This design was run with modified .lib files in place of the original ASAP7 PDK's. Gate delays, capacitances and power were changed (see the excerpt below), so these are not the results of the original ASAP7. The PDK's .lef, .gds and wire RC files are unchanged.

--- src/rtl/hash_update_scatter_4_if.sv ---
// Stream-in / four-lane-out bundle for the hash-update scatter block.
// The master drives the input stream and the bank ready signals; the slave is the scatter block.
interface hash_update_scatter_4_if #(
    parameter int DATA_W = 128,
    parameter int AW     = 2
);
    logic                  in_valid;
    logic                  in_ready;
    logic [1:0]            in_sel;
    logic [DATA_W-1:0]     in_data;
    logic [3:0]            out_valid;
    logic [3:0]            out_ready;
    logic [DATA_W-1:0]     out_data0;
    logic [DATA_W-1:0]     out_data1;
    logic [DATA_W-1:0]     out_data2;
    logic [DATA_W-1:0]     out_data3;
    logic [4*(AW+1)-1:0]   lane_cnt;
    logic                  idle;

    modport master (
        output in_valid, in_sel, in_data, out_ready,
        input  in_ready, out_valid, out_data0, out_data1, out_data2, out_data3,
               lane_cnt, idle
    );

    modport slave (
        input  in_valid, in_sel, in_data, out_ready,
        output in_ready, out_valid, out_data0, out_data1, out_data2, out_data3,
               lane_cnt, idle
    );
endinterface

--- src/rtl/hash_update_scatter_4.sv ---
// Scatters one 128-bit hash-update stream to four bank lanes, each buffered by its own small FIFO
// so a stalled bank only blocks words addressed to it.

module hash_update_scatter_4_lane #(
    parameter int DATA_W = 128,
    parameter int DEPTH  = 4,
    parameter int AW     = 2
) (
    input  logic              clk,
    input  logic              rst_n,
    input  logic              push,
    input  logic [DATA_W-1:0] push_data,
    input  logic              pop_ready,
    output logic              valid,
    output logic [DATA_W-1:0] head,
    output logic [AW:0]       cnt
);
    logic [DATA_W-1:0] mem [DEPTH];
    logic [AW-1:0]     wptr;
    logic [AW-1:0]     rptr;
    logic              pop;

    assign valid = (cnt != '0);
    assign pop   = valid && pop_ready;
    assign head  = mem[rptr];

    // Pointers are exactly AW bits, so they wrap at DEPTH without extra logic.
    always_ff @(posedge clk or negedge rst_n) begin
        if (!rst_n) begin
            wptr <= '0;
            rptr <= '0;
            cnt  <= '0;
        end else begin
            if (push) wptr <= wptr + 1'b1;
            if (pop)  rptr <= rptr + 1'b1;
            case ({push, pop})
                2'b10:   cnt <= cnt + 1'b1;
                2'b01:   cnt <= cnt - 1'b1;
                default: cnt <= cnt;
            endcase
        end
    end

    // Storage is not reset; contents are only observable while cnt != 0.
    always_ff @(posedge clk) begin
        if (push) mem[wptr] <= push_data;
    end
endmodule

module hash_update_scatter_4 #(
    parameter int DATA_W = 128,
    parameter int DEPTH  = 4,
    parameter int AW     = 2
) (
    input  logic                   clk,
    input  logic                   rst_n,
    hash_update_scatter_4_if.slave bus
);
    localparam int CW = AW + 1;

    logic [3:0]             push;
    logic [3:0]             valid;
    logic [3:0][CW-1:0]     cnt;
    logic [3:0][DATA_W-1:0] head;
    logic                   in_ready;

    // A full lane refuses input even when it pops in the same cycle.
    assign in_ready = (cnt[bus.in_sel] != CW'(DEPTH));

    always_comb begin
        push = '0;
        if (bus.in_valid && in_ready) push[bus.in_sel] = 1'b1;
    end

    for (genvar g = 0; g < 4; g++) begin : g_lane
        hash_update_scatter_4_lane #(
            .DATA_W (DATA_W),
            .DEPTH  (DEPTH),
            .AW     (AW)
        ) u_lane (
            .clk       (clk),
            .rst_n     (rst_n),
            .push      (push[g]),
            .push_data (bus.in_data),
            .pop_ready (bus.out_ready[g]),
            .valid     (valid[g]),
            .head      (head[g]),
            .cnt       (cnt[g])
        );
    end

    assign bus.in_ready  = in_ready;
    assign bus.out_valid = valid;
    assign bus.out_data0 = head[0];
    assign bus.out_data1 = head[1];
    assign bus.out_data2 = head[2];
    assign bus.out_data3 = head[3];
    assign bus.lane_cnt  = cnt;
    assign bus.idle      = (cnt == '0) && !bus.in_valid;
endmodule

--- src/flat_wrapper.sv ---
// flat-port wrapper written by rule: the top's interface ports become plain ports
module hash_update_scatter_4_flat 
#(
    parameter int DATA_W = 128,
    parameter int DEPTH  = 4,
    parameter int AW     = 2
)
  (clk, rst_n, bus_in_valid, bus_in_sel, bus_in_data, bus_out_ready, bus_in_ready, bus_out_valid, bus_out_data0, bus_out_data1, bus_out_data2, bus_out_data3, bus_lane_cnt, bus_idle);
  hash_update_scatter_4_if #(.DATA_W(DATA_W), .AW(AW)) bus_i ();
  input  logic clk;
  input  logic rst_n;
  input wire logic [$bits(bus_i.in_valid)-1:0] bus_in_valid;
  input wire logic [$bits(bus_i.in_sel)-1:0] bus_in_sel;
  input wire logic [$bits(bus_i.in_data)-1:0] bus_in_data;
  input wire logic [$bits(bus_i.out_ready)-1:0] bus_out_ready;
  output wire logic [$bits(bus_i.in_ready)-1:0] bus_in_ready;
  output wire logic [$bits(bus_i.out_valid)-1:0] bus_out_valid;
  output wire logic [$bits(bus_i.out_data0)-1:0] bus_out_data0;
  output wire logic [$bits(bus_i.out_data1)-1:0] bus_out_data1;
  output wire logic [$bits(bus_i.out_data2)-1:0] bus_out_data2;
  output wire logic [$bits(bus_i.out_data3)-1:0] bus_out_data3;
  output wire logic [$bits(bus_i.lane_cnt)-1:0] bus_lane_cnt;
  output wire logic [$bits(bus_i.idle)-1:0] bus_idle;
  assign bus_i.in_valid = bus_in_valid;
  assign bus_i.in_sel = bus_in_sel;
  assign bus_i.in_data = bus_in_data;
  assign bus_i.out_ready = bus_out_ready;
  assign bus_in_ready = bus_i.in_ready;
  assign bus_out_valid = bus_i.out_valid;
  assign bus_out_data0 = bus_i.out_data0;
  assign bus_out_data1 = bus_i.out_data1;
  assign bus_out_data2 = bus_i.out_data2;
  assign bus_out_data3 = bus_i.out_data3;
  assign bus_lane_cnt = bus_i.lane_cnt;
  assign bus_idle = bus_i.idle;
  hash_update_scatter_4 #(.DATA_W(DATA_W), .DEPTH(DEPTH), .AW(AW)) u_core (.clk(clk), .rst_n(rst_n), .bus(bus_i));
endmodule
--- config.mk ---
export PLATFORM = asap7
export DESIGN_NAME = hash_update_scatter_4_flat
export DESIGN_NICKNAME = d
export VERILOG_FILES = /design/src/rtl/hash_update_scatter_4_if.sv /design/src/rtl/hash_update_scatter_4.sv /design/src/flat_wrapper.sv
export SDC_FILE = /design/constraint.sdc
export NUM_CORES = 1
export LEC_CHECK = 0
export ABC_AREA = 1
export BC_NLDM_LIB_FILES = /design/modified/asap7sc7p5t_AO_RVT_FF_nldm_211120.lib /design/modified/asap7sc7p5t_INVBUF_RVT_FF_nldm_220122.lib /design/modified/asap7sc7p5t_OA_RVT_FF_nldm_211120.lib /design/modified/asap7sc7p5t_SIMPLE_RVT_FF_nldm_211120.lib /design/modified/asap7sc7p5t_SEQ_RVT_FF_nldm_220123.lib
export BUFFER_PORTS_ARGS = -buffer_cell BUFx4_ASAP7_75t_R
export CAP_MARGIN = 20
export CORE_ASPECT_RATIO = 0.6
export CORE_MARGIN = 3
export CORE_UTILIZATION = 51
export CORNER = BC
export DETAILED_ROUTE_END_ITERATION = 10
export GPL_TIMING_DRIVEN = 0
export PLACE_DENSITY = 0.72
export SLEW_MARGIN = 20
export SYNTH_ARGS = -nofsm -noshare
export SYNTH_HDL_FRONTEND = slang
export SYNTH_SLANG_ARGS = --single-unit
--- constraint.sdc ---
# times in ps, capacitances in fF
create_clock -name clk -period 190 [get_ports clk]
set_clock_uncertainty 15 [all_clocks]
set_input_delay 19 -clock clk [delete_from_list [all_inputs] [get_ports clk]]
set_output_delay 19 -clock clk [all_outputs]
set_load 5 [all_outputs]
--- asap7_excerpts/config.mk ---
# From asap7/config.mk (excerpt)
# A value set with ?= is a default, which the design's own settings replace.
export DONT_USE_CELLS          = *x1p*_ASAP7* *xp*_ASAP7*
export DONT_USE_CELLS          += SDF* ICG*
export PLACE_DENSITY ?= 0.60
export MIN_ROUTING_LAYER       ?= M2
export MIN_CLK_ROUTING_LAYER   ?= M4
export MAX_ROUTING_LAYER       ?= M7
--- asap7_excerpts/tech.lef ---
# From asap7/lef/asap7_tech_1x_201209.lef (excerpt)
LAYER M2
  TYPE ROUTING ;
  DIRECTION HORIZONTAL ;
  WIDTH 0.018 ;
  PITCH 0.045 0.036 ;
END M2
LAYER M3
  TYPE ROUTING ;
  DIRECTION VERTICAL ;
  PITCH 0.036 ;
  WIDTH 0.018 ;
END M3
LAYER M4
  TYPE ROUTING ;
  DIRECTION HORIZONTAL ;
  PITCH 0.048 ;
  WIDTH 0.024 ;
END M4
LAYER M5
  TYPE ROUTING ;
  DIRECTION VERTICAL ;
  PITCH 0.048 ;
  WIDTH 0.024 ;
END M5
LAYER M6
  TYPE ROUTING ;
  DIRECTION HORIZONTAL ;
  PITCH 0.064 ;
  WIDTH 0.032 ;
END M6
LAYER M7
  TYPE ROUTING ;
  DIRECTION VERTICAL ;
  PITCH 0.064 ;
  WIDTH 0.032 ;
  TYPE ROUTING ;
  DIRECTION VERTICAL ;
END M7
# From asap7/lef/asap7sc7p5t_28_R_1x_220121a.lef (excerpt)
SITE asap7sc7p5t
  CLASS CORE ;
  SIZE 0.054 BY 0.270 ;
END asap7sc7p5t
--- asap7_excerpts/setRC.tcl ---
# From asap7/setRC.tcl (excerpt)
# Resistance in kohm and capacitance in fF, per um of wire. Final timing uses extracted values instead.
set_layer_rc -layer M2 -resistance 4.62311E-02 -capacitance 1.84542E-01
set_layer_rc -layer M3 -resistance 3.63251E-02 -capacitance 1.53955E-01
set_layer_rc -layer M4 -resistance 2.03083E-02 -capacitance 1.89434E-01
set_layer_rc -layer M5 -resistance 1.93005E-02 -capacitance 1.71593E-01
set_layer_rc -layer M6 -resistance 1.18619E-02 -capacitance 1.76146E-01
set_layer_rc -layer M7 -resistance 1.25311E-02 -capacitance 1.47030E-01
set_wire_rc -signal -resistance 3.23151E-02 -capacitance 1.73323E-01
set_wire_rc -clock -resistance 5.13971E-02 -capacitance 1.44549E-01
--- asap7_excerpts/modified/cells.lib ---
/* Modified .lib (not the original ASAP7 values) */
/* Excerpt of the modified library that the flow read. Cells: for some kinds of gate, the type with
   the most instances after synthesis (run 1). Some cells of the worst setup path after layout (run
   1) are included. Delay tables are given for some arcs of that path, cut to the rows and columns
   near its slews and loads. Of an arc's conditions, only those that set its delay on the path are
   kept. The other tables are samples, cut to their first index points. Units and nominal
   conditions, the same in each file, are given once. Everything else is left out. */
/* /design/modified/asap7sc7p5t_AO_RVT_FF_nldm_211120.lib (modified) */
library (asap7sc7p5t_AO_RVT_FF_nldm_211120) {
  delay_model : table_lookup;
  capacitive_load_unit (1,ff);
  leakage_power_unit : "1pW";
  time_unit : "1ps";
  voltage_unit : "1V";
  nom_voltage : 0.77;
  lu_table_template (delay_template_7x7_x1) {
    variable_1 : input_net_transition;
    variable_2 : total_output_net_capacitance;
  }
  power_lut_template (power_template_7x7_x1) {
    variable_1 : input_transition_time;
    variable_2 : total_output_net_capacitance;
  }
  cell (AO21x1_ASAP7_75t_R) {
    area : 0.08748;
    leakage_power () {
      value : 95.9577;
    }
    pin (Y) {
      direction : output;
      function : "(A1 * A2) + (B)";
      timing () {
        related_pin : "A1";
        timing_sense : positive_unate;
        timing_type : combinational;
        cell_fall (delay_template_7x7_x1) {
          index_1 ("5, 10");
          index_2 ("0.72, 1.44");
          values ( \
            "13.2591, 15.2902", \
            "14.6471, 16.677" \
          );
        }
      }
      timing () {
        related_pin : "B";
        timing_sense : positive_unate;
        timing_type : combinational;
        when : "(!A1 * A2)";
        cell_fall (delay_template_7x7_x1) {
          index_1 ("5, 10");
          index_2 ("0.72, 1.44, 2.88");
          values ( \
            "13.9369, 15.9671, 19.494", \
            "14.9737, 17.0054, 20.5219" \
          );
        }
      }
      internal_power () {
        related_pin : "B";
        when : "(!A1 * !A2)";
        rise_power (power_template_7x7_x1) {
          index_1 ("5, 10, 20");
          index_2 ("0.72, 1.44, 2.88");
          values ( \
            "0.138265, 0.14477, 0.150411", \
            "0.131626, 0.136978, 0.142817", \
            "0.127739, 0.132591, 0.138757" \
          );
        }
      }
    }
    pin (A1) {
      direction : input;
      capacitance : 0.496006;
      rise_capacitance : 0.496006;
      fall_capacitance : 0.489278;
    }
    pin (A2) {
      direction : input;
      capacitance : 0.507338;
      rise_capacitance : 0.507338;
      fall_capacitance : 0.507201;
    }
    pin (B) {
      direction : input;
      capacitance : 0.50757;
      rise_capacitance : 0.501454;
      fall_capacitance : 0.50757;
    }
  }
}
/* /design/modified/asap7sc7p5t_INVBUF_RVT_FF_nldm_220122.lib (modified) */
library (asap7sc7p5t_INVBUF_RVT_FF_nldm_211120) {
  lu_table_template (delay_template_7x7_x1) {
    variable_1 : input_net_transition;
    variable_2 : total_output_net_capacitance;
  }
  cell (BUFx2_ASAP7_75t_R) {
    area : 0.0729;
    leakage_power () {
      value : 79.1505;
    }
    pin (Y) {
      direction : output;
      function : "A";
    }
    pin (A) {
      direction : input;
      capacitance : 0.559731;
      rise_capacitance : 0.559731;
      fall_capacitance : 0.559405;
    }
  }
  cell (BUFx6f_ASAP7_75t_R) {
    area : 0.1458;
    pin (Y) {
      direction : output;
      function : "A";
      timing () {
        related_pin : "A";
        timing_sense : positive_unate;
        timing_type : combinational;
        cell_rise (delay_template_7x7_x1) {
          index_1 ("10, 20");
          index_2 ("2.88, 5.76, 11.52");
          values ( \
            "13.393, 15.1676, 18.2252", \
            "16.0549, 17.8501, 20.9209" \
          );
        }
      }
    }
    pin (A) {
      direction : input;
      capacitance : 1.29317;
      rise_capacitance : 1.29317;
      fall_capacitance : 1.28973;
    }
  }
  cell (INVx1_ASAP7_75t_R) {
    area : 0.04374;
    leakage_power () {
      value : 25.1145;
    }
    pin (Y) {
      direction : output;
      function : "!A";
      timing () {
        related_pin : "A";
        timing_sense : negative_unate;
        timing_type : combinational;
        cell_rise (delay_template_7x7_x1) {
          index_1 ("5, 10");
          index_2 ("0.72, 1.44, 2.88");
          values ( \
            "3.60364, 4.97388, 7.65702", \
            "4.62915, 6.14069, 8.81174" \
          );
        }
      }
    }
    pin (A) {
      direction : input;
      capacitance : 0.546973;
      rise_capacitance : 0.546942;
      fall_capacitance : 0.546973;
    }
  }
}
/* /design/modified/asap7sc7p5t_OA_RVT_FF_nldm_211120.lib (modified) */
library (asap7sc7p5t_OA_RVT_FF_nldm_211120) {
  lu_table_template (delay_template_7x7_x1) {
    variable_1 : input_net_transition;
    variable_2 : total_output_net_capacitance;
  }
  power_lut_template (power_template_7x7_x1) {
    variable_1 : input_transition_time;
    variable_2 : total_output_net_capacitance;
  }
  cell (OAI21x1_ASAP7_75t_R) {
    area : 0.11664;
    leakage_power () {
      value : 69.5967;
    }
    pin (Y) {
      direction : output;
      function : "(!A1 * !A2) + (!B)";
      timing () {
        related_pin : "A1";
        timing_sense : negative_unate;
        timing_type : combinational;
        cell_rise (delay_template_7x7_x1) {
          index_1 ("5, 10, 20");
          index_2 ("0.72, 1.44, 2.88");
          values ( \
            "4.34574, 5.43782, 7.55079", \
            "5.20383, 6.27878, 8.39821", \
            "6.63588, 7.96547, 10.2358" \
          );
        }
      }
      internal_power () {
        related_pin : "B";
        when : "(!A1 * A2)";
        rise_power (power_template_7x7_x1) {
          index_1 ("5, 10");
          index_2 ("0.72, 1.44");
          values ( \
            "0.537997, 0.5484", \
            "0.525534, 0.531811" \
          );
        }
      }
    }
    pin (A1) {
      direction : input;
      capacitance : 0.904623;
      rise_capacitance : 0.904623;
      fall_capacitance : 0.894192;
    }
    pin (A2) {
      direction : input;
      capacitance : 0.787612;
      rise_capacitance : 0.786655;
      fall_capacitance : 0.787612;
    }
    pin (B) {
      direction : input;
      capacitance : 1.00659;
      rise_capacitance : 1.00614;
      fall_capacitance : 1.00659;
    }
  }
}
/* /design/modified/asap7sc7p5t_SIMPLE_RVT_FF_nldm_211120.lib (modified) */
library (asap7sc7p5t_SIMPLE_RVT_FF_nldm_250407) {
  lu_table_template (delay_template_7x7) {
    variable_1 : input_net_transition;
    variable_2 : total_output_net_capacitance;
  }
  cell (AND3x1_ASAP7_75t_R) {
    area : 0.08748;
    cell_leakage_power : 72.2202;
    leakage_power () {
      value : 72.2202;
    }
    pin (Y) {
      direction : output;
      function : "(A * B * C)";
      timing () {
        related_pin : "A";
        timing_sense : positive_unate;
        timing_type : combinational;
        cell_rise (delay_template_7x7) {
          index_1 ("5, 10");
          index_2 ("0.72, 1.44, 2.88");
          values ( \
            "10.1017, 11.7435, 14.5469", \
            "10.907, 12.5396, 15.3387" \
          );
        }
      }
    }
    pin (A) {
      direction : input;
      capacitance : 0.58799;
      rise_capacitance : 0.58718;
      fall_capacitance : 0.58799;
    }
    pin (B) {
      direction : input;
      capacitance : 0.551202;
      rise_capacitance : 0.551202;
      fall_capacitance : 0.541148;
    }
    pin (C) {
      direction : input;
      capacitance : 0.580875;
      rise_capacitance : 0.580875;
      fall_capacitance : 0.57013;
    }
  }
  cell (NAND2x1_ASAP7_75t_R) {
    area : 0.08748;
    cell_leakage_power : 68.6414;
    leakage_power () {
      value : 68.6414;
    }
    pin (Y) {
      direction : output;
      function : "(!A) + (!B)";
      timing () {
        related_pin : "A";
        timing_sense : negative_unate;
        timing_type : combinational;
        cell_rise (delay_template_7x7) {
          index_1 ("5, 10");
          index_2 ("1.44, 2.88");
          values ( \
            "9.0742, 12.6938", \
            "10.6096, 14.2539" \
          );
        }
      }
    }
    pin (A) {
      direction : input;
      capacitance : 0.917133;
      rise_capacitance : 0.917133;
      fall_capacitance : 0.888513;
    }
    pin (B) {
      direction : input;
      capacitance : 0.918467;
      rise_capacitance : 0.917099;
      fall_capacitance : 0.918467;
    }
  }
  cell (NOR2x1_ASAP7_75t_R) {
    area : 0.08748;
    cell_leakage_power : 50.4602;
    leakage_power () {
      value : 50.4602;
    }
    pin (Y) {
      direction : output;
      function : "(!A * !B)";
      timing () {
        related_pin : "A";
        timing_sense : negative_unate;
        timing_type : combinational;
        cell_rise (delay_template_7x7) {
          index_1 ("5, 10, 20");
          index_2 ("0.72, 1.44");
          values ( \
            "6.52121, 8.33682", \
            "7.69256, 9.56612", \
            "9.20163, 11.4354" \
          );
        }
      }
    }
    pin (A) {
      direction : input;
      capacitance : 0.860658;
      rise_capacitance : 0.831673;
      fall_capacitance : 0.860658;
    }
    pin (B) {
      direction : input;
      capacitance : 0.87231;
      rise_capacitance : 0.87231;
      fall_capacitance : 0.870762;
    }
  }
  cell (OR2x2_ASAP7_75t_R) {
    area : 0.08748;
    cell_leakage_power : 136.703;
    leakage_power () {
      value : 136.703;
    }
    pin (Y) {
      direction : output;
      function : "(A) + (B)";
      timing () {
        related_pin : "A";
        timing_sense : positive_unate;
        timing_type : combinational;
        cell_rise (delay_template_7x7) {
          index_1 ("5, 10, 20");
          index_2 ("1.44, 2.88, 5.76");
          values ( \
            "12.4268, 14.4759, 18.0883", \
            "13.7846, 15.8284, 19.4475", \
            "16.3437, 18.3875, 21.9969" \
          );
        }
      }
    }
    pin (A) {
      direction : input;
      capacitance : 0.378919;
      rise_capacitance : 0.370597;
      fall_capacitance : 0.378919;
    }
    pin (B) {
      direction : input;
      capacitance : 0.377548;
      rise_capacitance : 0.377548;
      fall_capacitance : 0.377171;
    }
  }
  cell (TIEHIx1_ASAP7_75t_R) {
    area : 0.04374;
    cell_leakage_power : 0.916737;
    leakage_power () {
      value : 0.916737;
    }
    pin (H) {
      direction : output;
      function : "1";
    }
  }
  cell (XOR2x2_ASAP7_75t_R) {
    area : 0.16038;
    cell_leakage_power : 138.794;
    leakage_power () {
      value : 138.794;
    }
    pin (Y) {
      direction : output;
      function : "(A * !B) + (!A * B)";
      timing () {
        related_pin : "A";
        timing_sense : non_unate;
        timing_type : combinational;
        cell_rise (delay_template_7x7) {
          index_1 ("5, 10");
          index_2 ("1.44, 2.88");
          values ( \
            "14.7867, 16.4416", \
            "15.7259, 17.3835" \
          );
        }
      }
    }
    pin (A) {
      direction : input;
      capacitance : 0.975909;
      rise_capacitance : 0.900345;
      fall_capacitance : 0.975909;
    }
    pin (B) {
      direction : input;
      capacitance : 1.06011;
      rise_capacitance : 1.06011;
      fall_capacitance : 1.0537;
    }
  }
}
/* /design/modified/asap7sc7p5t_SEQ_RVT_FF_nldm_220123.lib (modified) */
library (asap7sc7p5t_SEQ_RVT_FF_nldm_220123) {
  lu_table_template (delay_template_7x7) {
    variable_1 : input_net_transition;
    variable_2 : total_output_net_capacitance;
  }
  power_lut_template (passive_power_template_7x1) {
    variable_1 : input_transition_time;
  }
  cell (DFFASRHQNx1_ASAP7_75t_R) {
    area : 0.37908;
    pin (QN) {
      direction : output;
      function : "IQN";
      timing () {
        related_pin : "CLK";
        timing_sense : non_unate;
        timing_type : rising_edge;
        cell_fall (delay_template_7x7) {
          index_1 ("10, 20, 40");
          index_2 ("2.88, 5.76, 11.52");
          values ( \
            "29.9426, 35.9134, 45.5453", \
            "31.6814, 37.6526, 47.2828", \
            "34.2468, 40.2227, 49.8588" \
          );
        }
      }
    }
    pin (CLK) {
      direction : input;
      capacitance : 0.412585;
      rise_capacitance : 0.412585;
      fall_capacitance : 0.412426;
    }
    pin (D) {
      direction : input;
      capacitance : 0.511212;
      rise_capacitance : 0.511212;
      fall_capacitance : 0.508819;
    }
    pin (RESETN) {
      direction : input;
      capacitance : 0.658385;
      rise_capacitance : 0.658385;
      fall_capacitance : 0.656248;
    }
    pin (SETN) {
      direction : input;
      capacitance : 0.954857;
      rise_capacitance : 0.95293;
      fall_capacitance : 0.954857;
    }
    ff (IQN,IQNN) {
      clear : "!SETN";
      clocked_on : "CLK";
      next_state : "!D";
      preset : "!RESETN";
    }
  }
  cell (DFFHQNx1_ASAP7_75t_R) {
    area : 0.2916;
    leakage_power () {
      value : 186.866;
    }
    pin (QN) {
      direction : output;
      function : "IQN";
    }
    pin (CLK) {
      direction : input;
      capacitance : 0.428048;
      rise_capacitance : 0.424308;
      fall_capacitance : 0.428048;
      internal_power () {
        when : "(!D * !QN)";
        fall_power (passive_power_template_7x1) {
          index_1 ("5, 10");
          values ( \
            "1.2263, 1.2164" \
          );
        }
      }
    }
    pin (D) {
      direction : input;
      capacitance : 0.509507;
      rise_capacitance : 0.509507;
      fall_capacitance : 0.50779;
    }
    ff (IQN,IQNN) {
      clocked_on : "CLK";
      next_state : "!D";
    }
  }
}
(results with the modified .lib)
# The excerpt's cells in the synthesized netlist (run 1)
# synth_cell_usage
cell_type	n	total_area_um2
OAI21x1	3345	390.161
DFFHQNx1	2048	597.197
AO21x1	2048	179.159
INVx1	1465	64.079
NAND2x1	1317	115.211
BUFx2	717	52.269
BUFx6f	72	10.498
DFFASRHQNx1	28	10.614
XOR2x2	24	3.849
AND3x1	11	0.962
NOR2x1	7	0.612
OR2x2	1	0.087
TIEHIx1	1	0.044
types not in the excerpt (12)	302	27.702
total	11386	1452.445

# Slew, load and delay along the final worst setup path (run 1)
# With extracted wires. A load is pins plus wire; the timer also models wire resistance, so a delay can differ from the table's value at that load.
# layout_launch
path_type	register to output
launch_clk_at_ps	93.6
# layout_arcs
cell_type	arc	edges	wire_delay_in_ps	in_slew_ps	load_cap_fF	arc_delay_ps	t_out_ps
DFFASRHQNx1	CLK to QN	rise to fall	0.0	15.0	6.05	37.0	130.6
BUFx12f	A to Y	fall to fall	0.7	27.0	13.90	19.0	150.3
BUFx12f	A to Y	fall to fall	14.6	47.1	18.36	23.1	188.0
BUFx12f	A to Y	fall to fall	16.0	52.1	7.29	24.5	228.6
AO21x1	A1 to Y	fall to fall	0.3	9.5	0.60	14.2	243.0
AO21x1	B to Y	fall to fall	0.0	6.1	1.24	15.5	258.6
NAND2x1	A to Y	fall to rise	0.2	9.2	2.48	12.8	271.6
BUFx6f	A to Y	rise to rise	0.6	18.9	5.87	17.2	289.4
# layout_path_end
t_arrival_ps	290.4
required_time_ps	156.0
slack_ps	-134.4

(results with the modified .lib)
==> flow_summary.yaml, run 1 <==
status:
  status: "finished with violations"
  violations: "setup timing"
yosys:
  synth_ff_type: "DFFHQNx1"
  yosys.area_share.adder_pct: 0
  ys_warn_count: 1
  async_flop_share_pct: 1.349
  synth_xor_area_share_pct: 0.2650
  ys_seq_area_share_pct: 41.85
  yosysMostFrequentCell: "OAI21x1"
  synth_top_area_share_pct: 41.12
  synthTopCellsByArea: "DFFHQNx1 (41%), OAI21x1 (27%), AO21x1 (12%)"
  netlist.top_cell.by_area: "DFFHQNx1"
  synth.distinct_cells: 25
  synth_seq_cells: 2076
  avgSynthCellArea_sq_um: 0.1276
  synthesis.area_sq_um: 1452
  synthSimpleGateAreaFrac_pct: 8.216
  synth_commonest_cells: "OAI21x1 (3345), AO21x1 (2048), DFFHQNx1 (2048)"
  synth_comb_area_leader: "compound AO/OA/AOI/OAI gates"
  synthCells: 11390
  synth_compound_area_share_pct: 39.23
floorplan:
  core_sq_um: 2826
  chipHeight_um: 47.34
  fp.dieW_um: 74.90
  dieArea_sq_um: 3545
  io_pins: 667
  row_count: 152
  start_util_pct: 51.40
layout:
  syn_to_final_growth_pct: 16.73
  final_area_sq_um: 1695
  final_nets: 13340
  diodes: 0
  drive_above_1_share_pct: 22.56
grt:
  grt_usage_pct: 14.62
  grt-ovfl-total: 0
  grt_max_degree: 31
  grt_pass1_wl_um: 63250
  grt_pass1_vias: 97790
cts:
  cts_sinks: 2076
  cts_root_buf: "BUFx16f"
  cts_inserted_buffers: 93
  clk_latency_ps: 96
  cts_tree: "done"
  clock_path_buffers: 3
  clkTransAtPathRegs_ps: 19
  cts-htree-levels: 3
routing:
  m2_length_um: 15260
  dr_wl_m3_um: 19870
  totalWireLength_um: 45520
  drcViolationCount: 0
  drtIter0Drc: 1829
  postRouteAntennaNets: 0
  vias: 113100
  vias_per_cell: 8.233
  top_layer_used: "M7"
  firstDrtPassIters: 5
  routedWlPerCell_um: 3.314
  dr_wl_m4_um: 8529
timing:
  worst_slack_ps: -134.4
  worstMarginPinSlew_ps: 118.9
  slew_headroom_pct: 62.86
  finalSetupViolCount: 2581
  finalMaxSlewViolations: 0
  timing.fmax_mhz: 3083
  period_share_pct: 170.7
  finalCriticalPeriod_ps: 324.4
  hold_ws_ps: 4.069
  finalHoldViolCount: 0
  setup_tns_ps: -171457
  rsz0062_at_grt: "true"
min_path:
  hold_path_depth: 1
  hold_class: "flop to flop"
worst_setup_path:
  start_kind: "flop"
  required_ps: 156
  path_class: "flop to primary output"
  worstPathArrival_ps: 290
  crit_path_max_fanout: 10
  r2r_setup_slack_ps: -80
  end_kind: "primary output"
  rr_worst_depth: 13
power_and_ir_drop:
  ir_drop_mv: 28.47
  p_per_area_nw_per_um2: 83150
  power_leakage_nw: 996.0
  p_total_mw: 141.0
place:
  routabilityCongestion: 0.6201
  place_hpwl_um: 33410
  place_area_sq_um: 1522
  post-place-ws_ps: -75.32
  port-buffer-count: 538
run:
  drv_cap: 0
## area by class of cell
type	instances	area [sq um]
flip-flops and latches	2076	607.8
plain buffers	1059	103.6
inverters	1471	64.71
clock inverters	57	6.765
well taps	458	13.36
tie cells	28	1.225
multi-input cells	6779	693.9
fillers	13290	1130
clock buffers	118	45.40
repair buffers	1690	158.7
## flip-flops by register name, indices dropped and copies added, names as in the netlist
signal / flops
u_core.g_lane.u_lane.cnt: 12
u_core.g_lane.u_lane.mem: 2048
u_core.g_lane.u_lane.wptr: 8
u_core.g_lane.u_lane.rptr: 8
## path summary, 6_finish.rpt
kind	start	end
worst max-delay path	u_core.g_lane[2].u_lane.rptr[1]	bus_out_data2[60]
worst min-delay path	u_core.g_lane[3].u_lane.mem[0][23]	u_core.g_lane[3].u_lane.mem[0][23]
worst max register to register	u_core.g_lane[3].u_lane.cnt[1]	u_core.g_lane[0].u_lane.mem[2][98]
worst min register to register	u_core.g_lane[3].u_lane.mem[0][23]	u_core.g_lane[3].u_lane.mem[0][23]
max in group asynchronous	rst_n	u_core.g_lane[1].u_lane.rptr[0]
min in group asynchronous	rst_n	u_core.g_lane[3].u_lane.cnt[0]
## critical path, stage by stage, from the launching register on
cell	delay [ps]
DFFASRHQNx1	37
BUFx12f	19
BUFx12f	23
BUFx12f	25
AO21x1	14
AO21x1	16
NAND2x1	13
BUFx6f	17
## placed cells by master (no fill, tap or decap), types with 95 or more instances in the layout
cell         n
INVx1     1464
BUFx3      308
BUFx2     1563
BUFx24      95
OAI21x1   3345
DFFHQNx1  2048
NAND2x1   1301
BUFx4      331
AO21x1    2048
BUFx6f     392
## routing by layer
metal / track usage, % / up-vias
M1: - / 40720
M2: 32.84 / 61880
M3: 26.98 / 9203
M4: 8.745 / 1217
M5: 3.258 / 70
M6: 0.09449 / 2
M7: 0.01855 / -
## cell families after synthesis
kind of cell | Yosys count
compound gates | 5397
buf+inv | 2530
flops | 2076
simple gates | 1358
xor+xnor | 24
other cells | 1
## report_power, final
part / leakage [nW] / internal (mW) / switching, mW / total (mW)
Combinational: 551 / 35.4 / 31.5 / 66.8
Clock: 45.7 / 10.5 / 5.41 / 16.0
Sequential: 400 / 53.7 / 4.48 / 58.2
## stage by stage
step	utilization, %	instances
floorplan	-	11410
global placement	53.86	12410
detailed placement	53.86	12410
CTS	59.25	13660
global route	60.00	13740
finish	60.00	13740
## what timing repair did
action                                  in CTS  in global routing
setup buffers                               34                 26
gates cloned                                36                 29
hold buffers                              1007                 20
pin swaps                                   62                 81
gates resized for setup                    686                456
endpoints found under the setup margin    2530               2547
hold endpoints to repair                  2104                 40
Power figures use the tool's default switching activity.
==> run 2, diff against run 1 <==
BUFFER_PORTS_ARGS = -buffer_cell BUFx2_ASAP7_75t_R   (was -buffer_cell BUFx4_ASAP7_75t_R)
(results with the modified .lib)
==> run 2 against run 1 <==
Compared with the run above: the run ends with hold timing, setup timing unresolved; routed wire length down 0.98%; clock-buffer cell count grew 2; non-clock buffer count shrank 43; combinational power down 11%; fmax decreased by 0.91%; clock power about the same; power fell by 5.4%; setup slack worse by 3.0 ps; critical path depth unchanged; global-route usage barely moved; cell area fell by 2.4%; largest cell class unchanged; largest power group unchanged; highest routed layer unchanged.
==> flow_summary.yaml, run 2 (synthesis gave the netlist of run 1 again) <==
layout:
  final_area_sq_um: 1655
  diodes: 0
  multi_input_area_sq_um: 693.2
  stdcell_count: 13690
  largest_reg_flops: 2048
  drive_above_1_share_pct: 22.18
  final_common_cell: "OAI21x1"
  ff_latch_area_sq_um: 607.8
  top_register: "u_core.g_lane.u_lane.mem"
  final_cell_mix: "OAI21x1 (3345), AO21x1 (2048), DFFHQNx1 (2048)"
  n_fill_cell: 13290
  syn_to_final_growth_pct: 13.93
  largestRegisters: "u_core.g_lane.u_lane.mem (2048), u_core.g_lane.u_lane.cnt (12)"
  final_nets: 13290
worst_setup_path:
  crit_path_max_fanout: 11
  slowest_stage: "BUFx6f"
  path_delay_family: "buffers and inverters"
  path_common_cell: "AO21x1"
  worstPathArrival_ps: 293
  path_class: "flop to primary output"
  cp_num_buf_inv: 4
  crit_path_cell_trace: "INVx1 > BUFx12f > BUFx6f > AO21x1 > AO21x1 > NAND2x1 > BUFx2"
  required_ps: 156
  end_kind: "primary output"
  start_kind: "flop"
  cpPeakStageDelay_ps: 31
  r2r_setup_slack_ps: -97
grt:
  grt_max_degree: 30
  grt-ovfl-total: 0
  grt_usage_pct: 14.60
  grt_pass1_wl_um: 63170
  grt_pass1_vias: 97610
cts:
  cts_sinks: 2076
  cts_inserted_buffers: 94
  cts_root_buf: "BUFx16f"
  cts-htree-levels: 3
  clk_latency_ps: 103
  cts_tree: "done"
  clkTransAtPathRegs_ps: 19
  clock_path_buffers: 3
min_path:
  hold_class: "primary input to flop"
floorplan:
  io_pins: 667
  chipHeight_um: 47.34
  fp.dieW_um: 74.90
  core_sq_um: 2826
  dieArea_sq_um: 3545
  row_count: 152
  start_util_pct: 51.40
timing:
  slew_headroom_pct: 60.22
  finalSetupViolCount: 2577
  timing.fmax_mhz: 3055
  worst_slack_ps: -137.4
  finalMaxSlewViolations: 0
  finalHoldViolCount: 4
  hold_ws_ps: -6.547
  rsz0062_at_grt: "true"
  worstMarginPinSlew_ps: 127.3
  period_share_pct: 172.3
  finalCriticalPeriod_ps: 327.4
  setup_tns_ps: -179270
power_and_ir_drop:
  p_per_area_nw_per_um2: 80630
  p_total_mw: 133.4
  ir_drop_mv: 27.08
  power_leakage_nw: 956.2
run:
  drv_cap: 0
routing:
  vias_per_cell: 8.249
  vias: 113000
  postRouteAntennaNets: 0
  dr_wl_m3_um: 19580
  totalWireLength_um: 45070
  firstDrtPassIters: 5
  drcViolationCount: 0
  m2_length_um: 15520
  dr_wl_m4_um: 8182
  drtIter0Drc: 1715
  routedWlPerCell_um: 3.291
status:
  violations: "hold timing, setup timing"
  status: "finished with violations"
place:
  place_hpwl_um: 33320
  dpl.cell_count: 12410
  place_area_sq_um: 1506
  routabilityCongestion: 0.6200
  port-buffer-count: 538
-- run 2: cell types whose count changed in the layout (fill, tap and decap cells not counted), moves of 11 or more --
cell and delta:
NAND2x2 -13, NAND2x1 +13, BUFx12f -60, INVx4 -11, BUFx4 -329, BUFx6f -216, BUFx2 +472, BUFx4f -28
BUFx3 +123
-- run 2: repair_timing --
| item | 4_1_cts | 5_1_grt |
|---|---|---|
| resized for setup | 437 | 143 |
| hold endpoints to repair | 2104 | 8 |
| endpoints found under the setup margin | 2507 | 2548 |
| hold buffers | 1041 | 8 |
| gates cloned | 25 | 6 |
| pin swaps | 18 | 3 |
| setup buffers | 21 | 8 |
-- run 2: worst paths after layout --
| kind | startpoint | to | depth (start not counted) |
|---|---|---|---|
| setup / recovery | u_core.g_lane[2].u_lane.rptr[0] | bus_out_data2[77] | 7 |
| hold / removal | bus_in_sel[1] | u_core.g_lane[3].u_lane.cnt[1] | 9 |
| setup reg to reg | u_core.g_lane[2].u_lane.cnt[2] | u_core.g_lane[2].u_lane.mem[0][90] | 12 |
| hold reg to reg | u_core.g_lane[3].u_lane.mem[0][78] | u_core.g_lane[3].u_lane.mem[0][78] | 1 |
| max in group asynchronous | rst_n | u_core.g_lane[0].u_lane.rptr[1] | 9 |
| min in group asynchronous | rst_n | u_core.g_lane[3].u_lane.cnt[0] | 9 |
-- run 2: power breakdown --
| part | switching, mW | internal (mW) | total, mW |
|---|---|---|---|
| Clock | 5.41 | 10.5 | 15.9 |
| Sequential | 4.48 | 53.7 | 58.2 |
| Combinational | 30.6 | 28.7 | 59.3 |
-- run 2: layout make-up --
| type | instances | area share [%] |
|---|---|---|
| inverters | 1471 | 3.901 |
| multi-input cells | 6779 | 41.89 |
| flip-flops and latches | 2076 | 36.73 |
| well taps | 458 | 0.8071 |
| tie cells | 28 | 0.07401 |
| plain buffers | 1059 | 5.883 |
| clock buffers | 120 | 2.728 |
| clock inverters | 55 | 0.4185 |
| repair buffers | 1647 | 7.570 |
-- run 2: per-stage QoR --
stage | worst slack [ps] | utilization [%]
finish | -137.4 | 58.57
global route | -144.3 | 58.57
CTS | -141.0 | 58.37
detailed placement | -74.97 | 53.31
global placement | -72.27 | 53.31
floorplan | 11.73 | -
-- run 2: per-layer routing --
metal | GRT usage (%) | share of wire (%) | vias to the layer above
M7 | 0.04946 | 0.038 | -
M6 | 0.07044 | 0.11 | 6
M5 | 3.236 | 3.8 | 50
M4 | 8.009 | 18 | 1174
M3 | 26.72 | 43 | 9169
M2 | 33.75 | 34 | 61920
M1 | - | - | 40640
-- run 2: tightest hold or removal path: stages --
cell and delay (ps):
BUFx2 15, INVx2 6, OA21x2 10, OAI21x1 14
BUFx2 21, OAI21x1 5, BUFx2 13, NAND2x1 11
OAI21x1 4
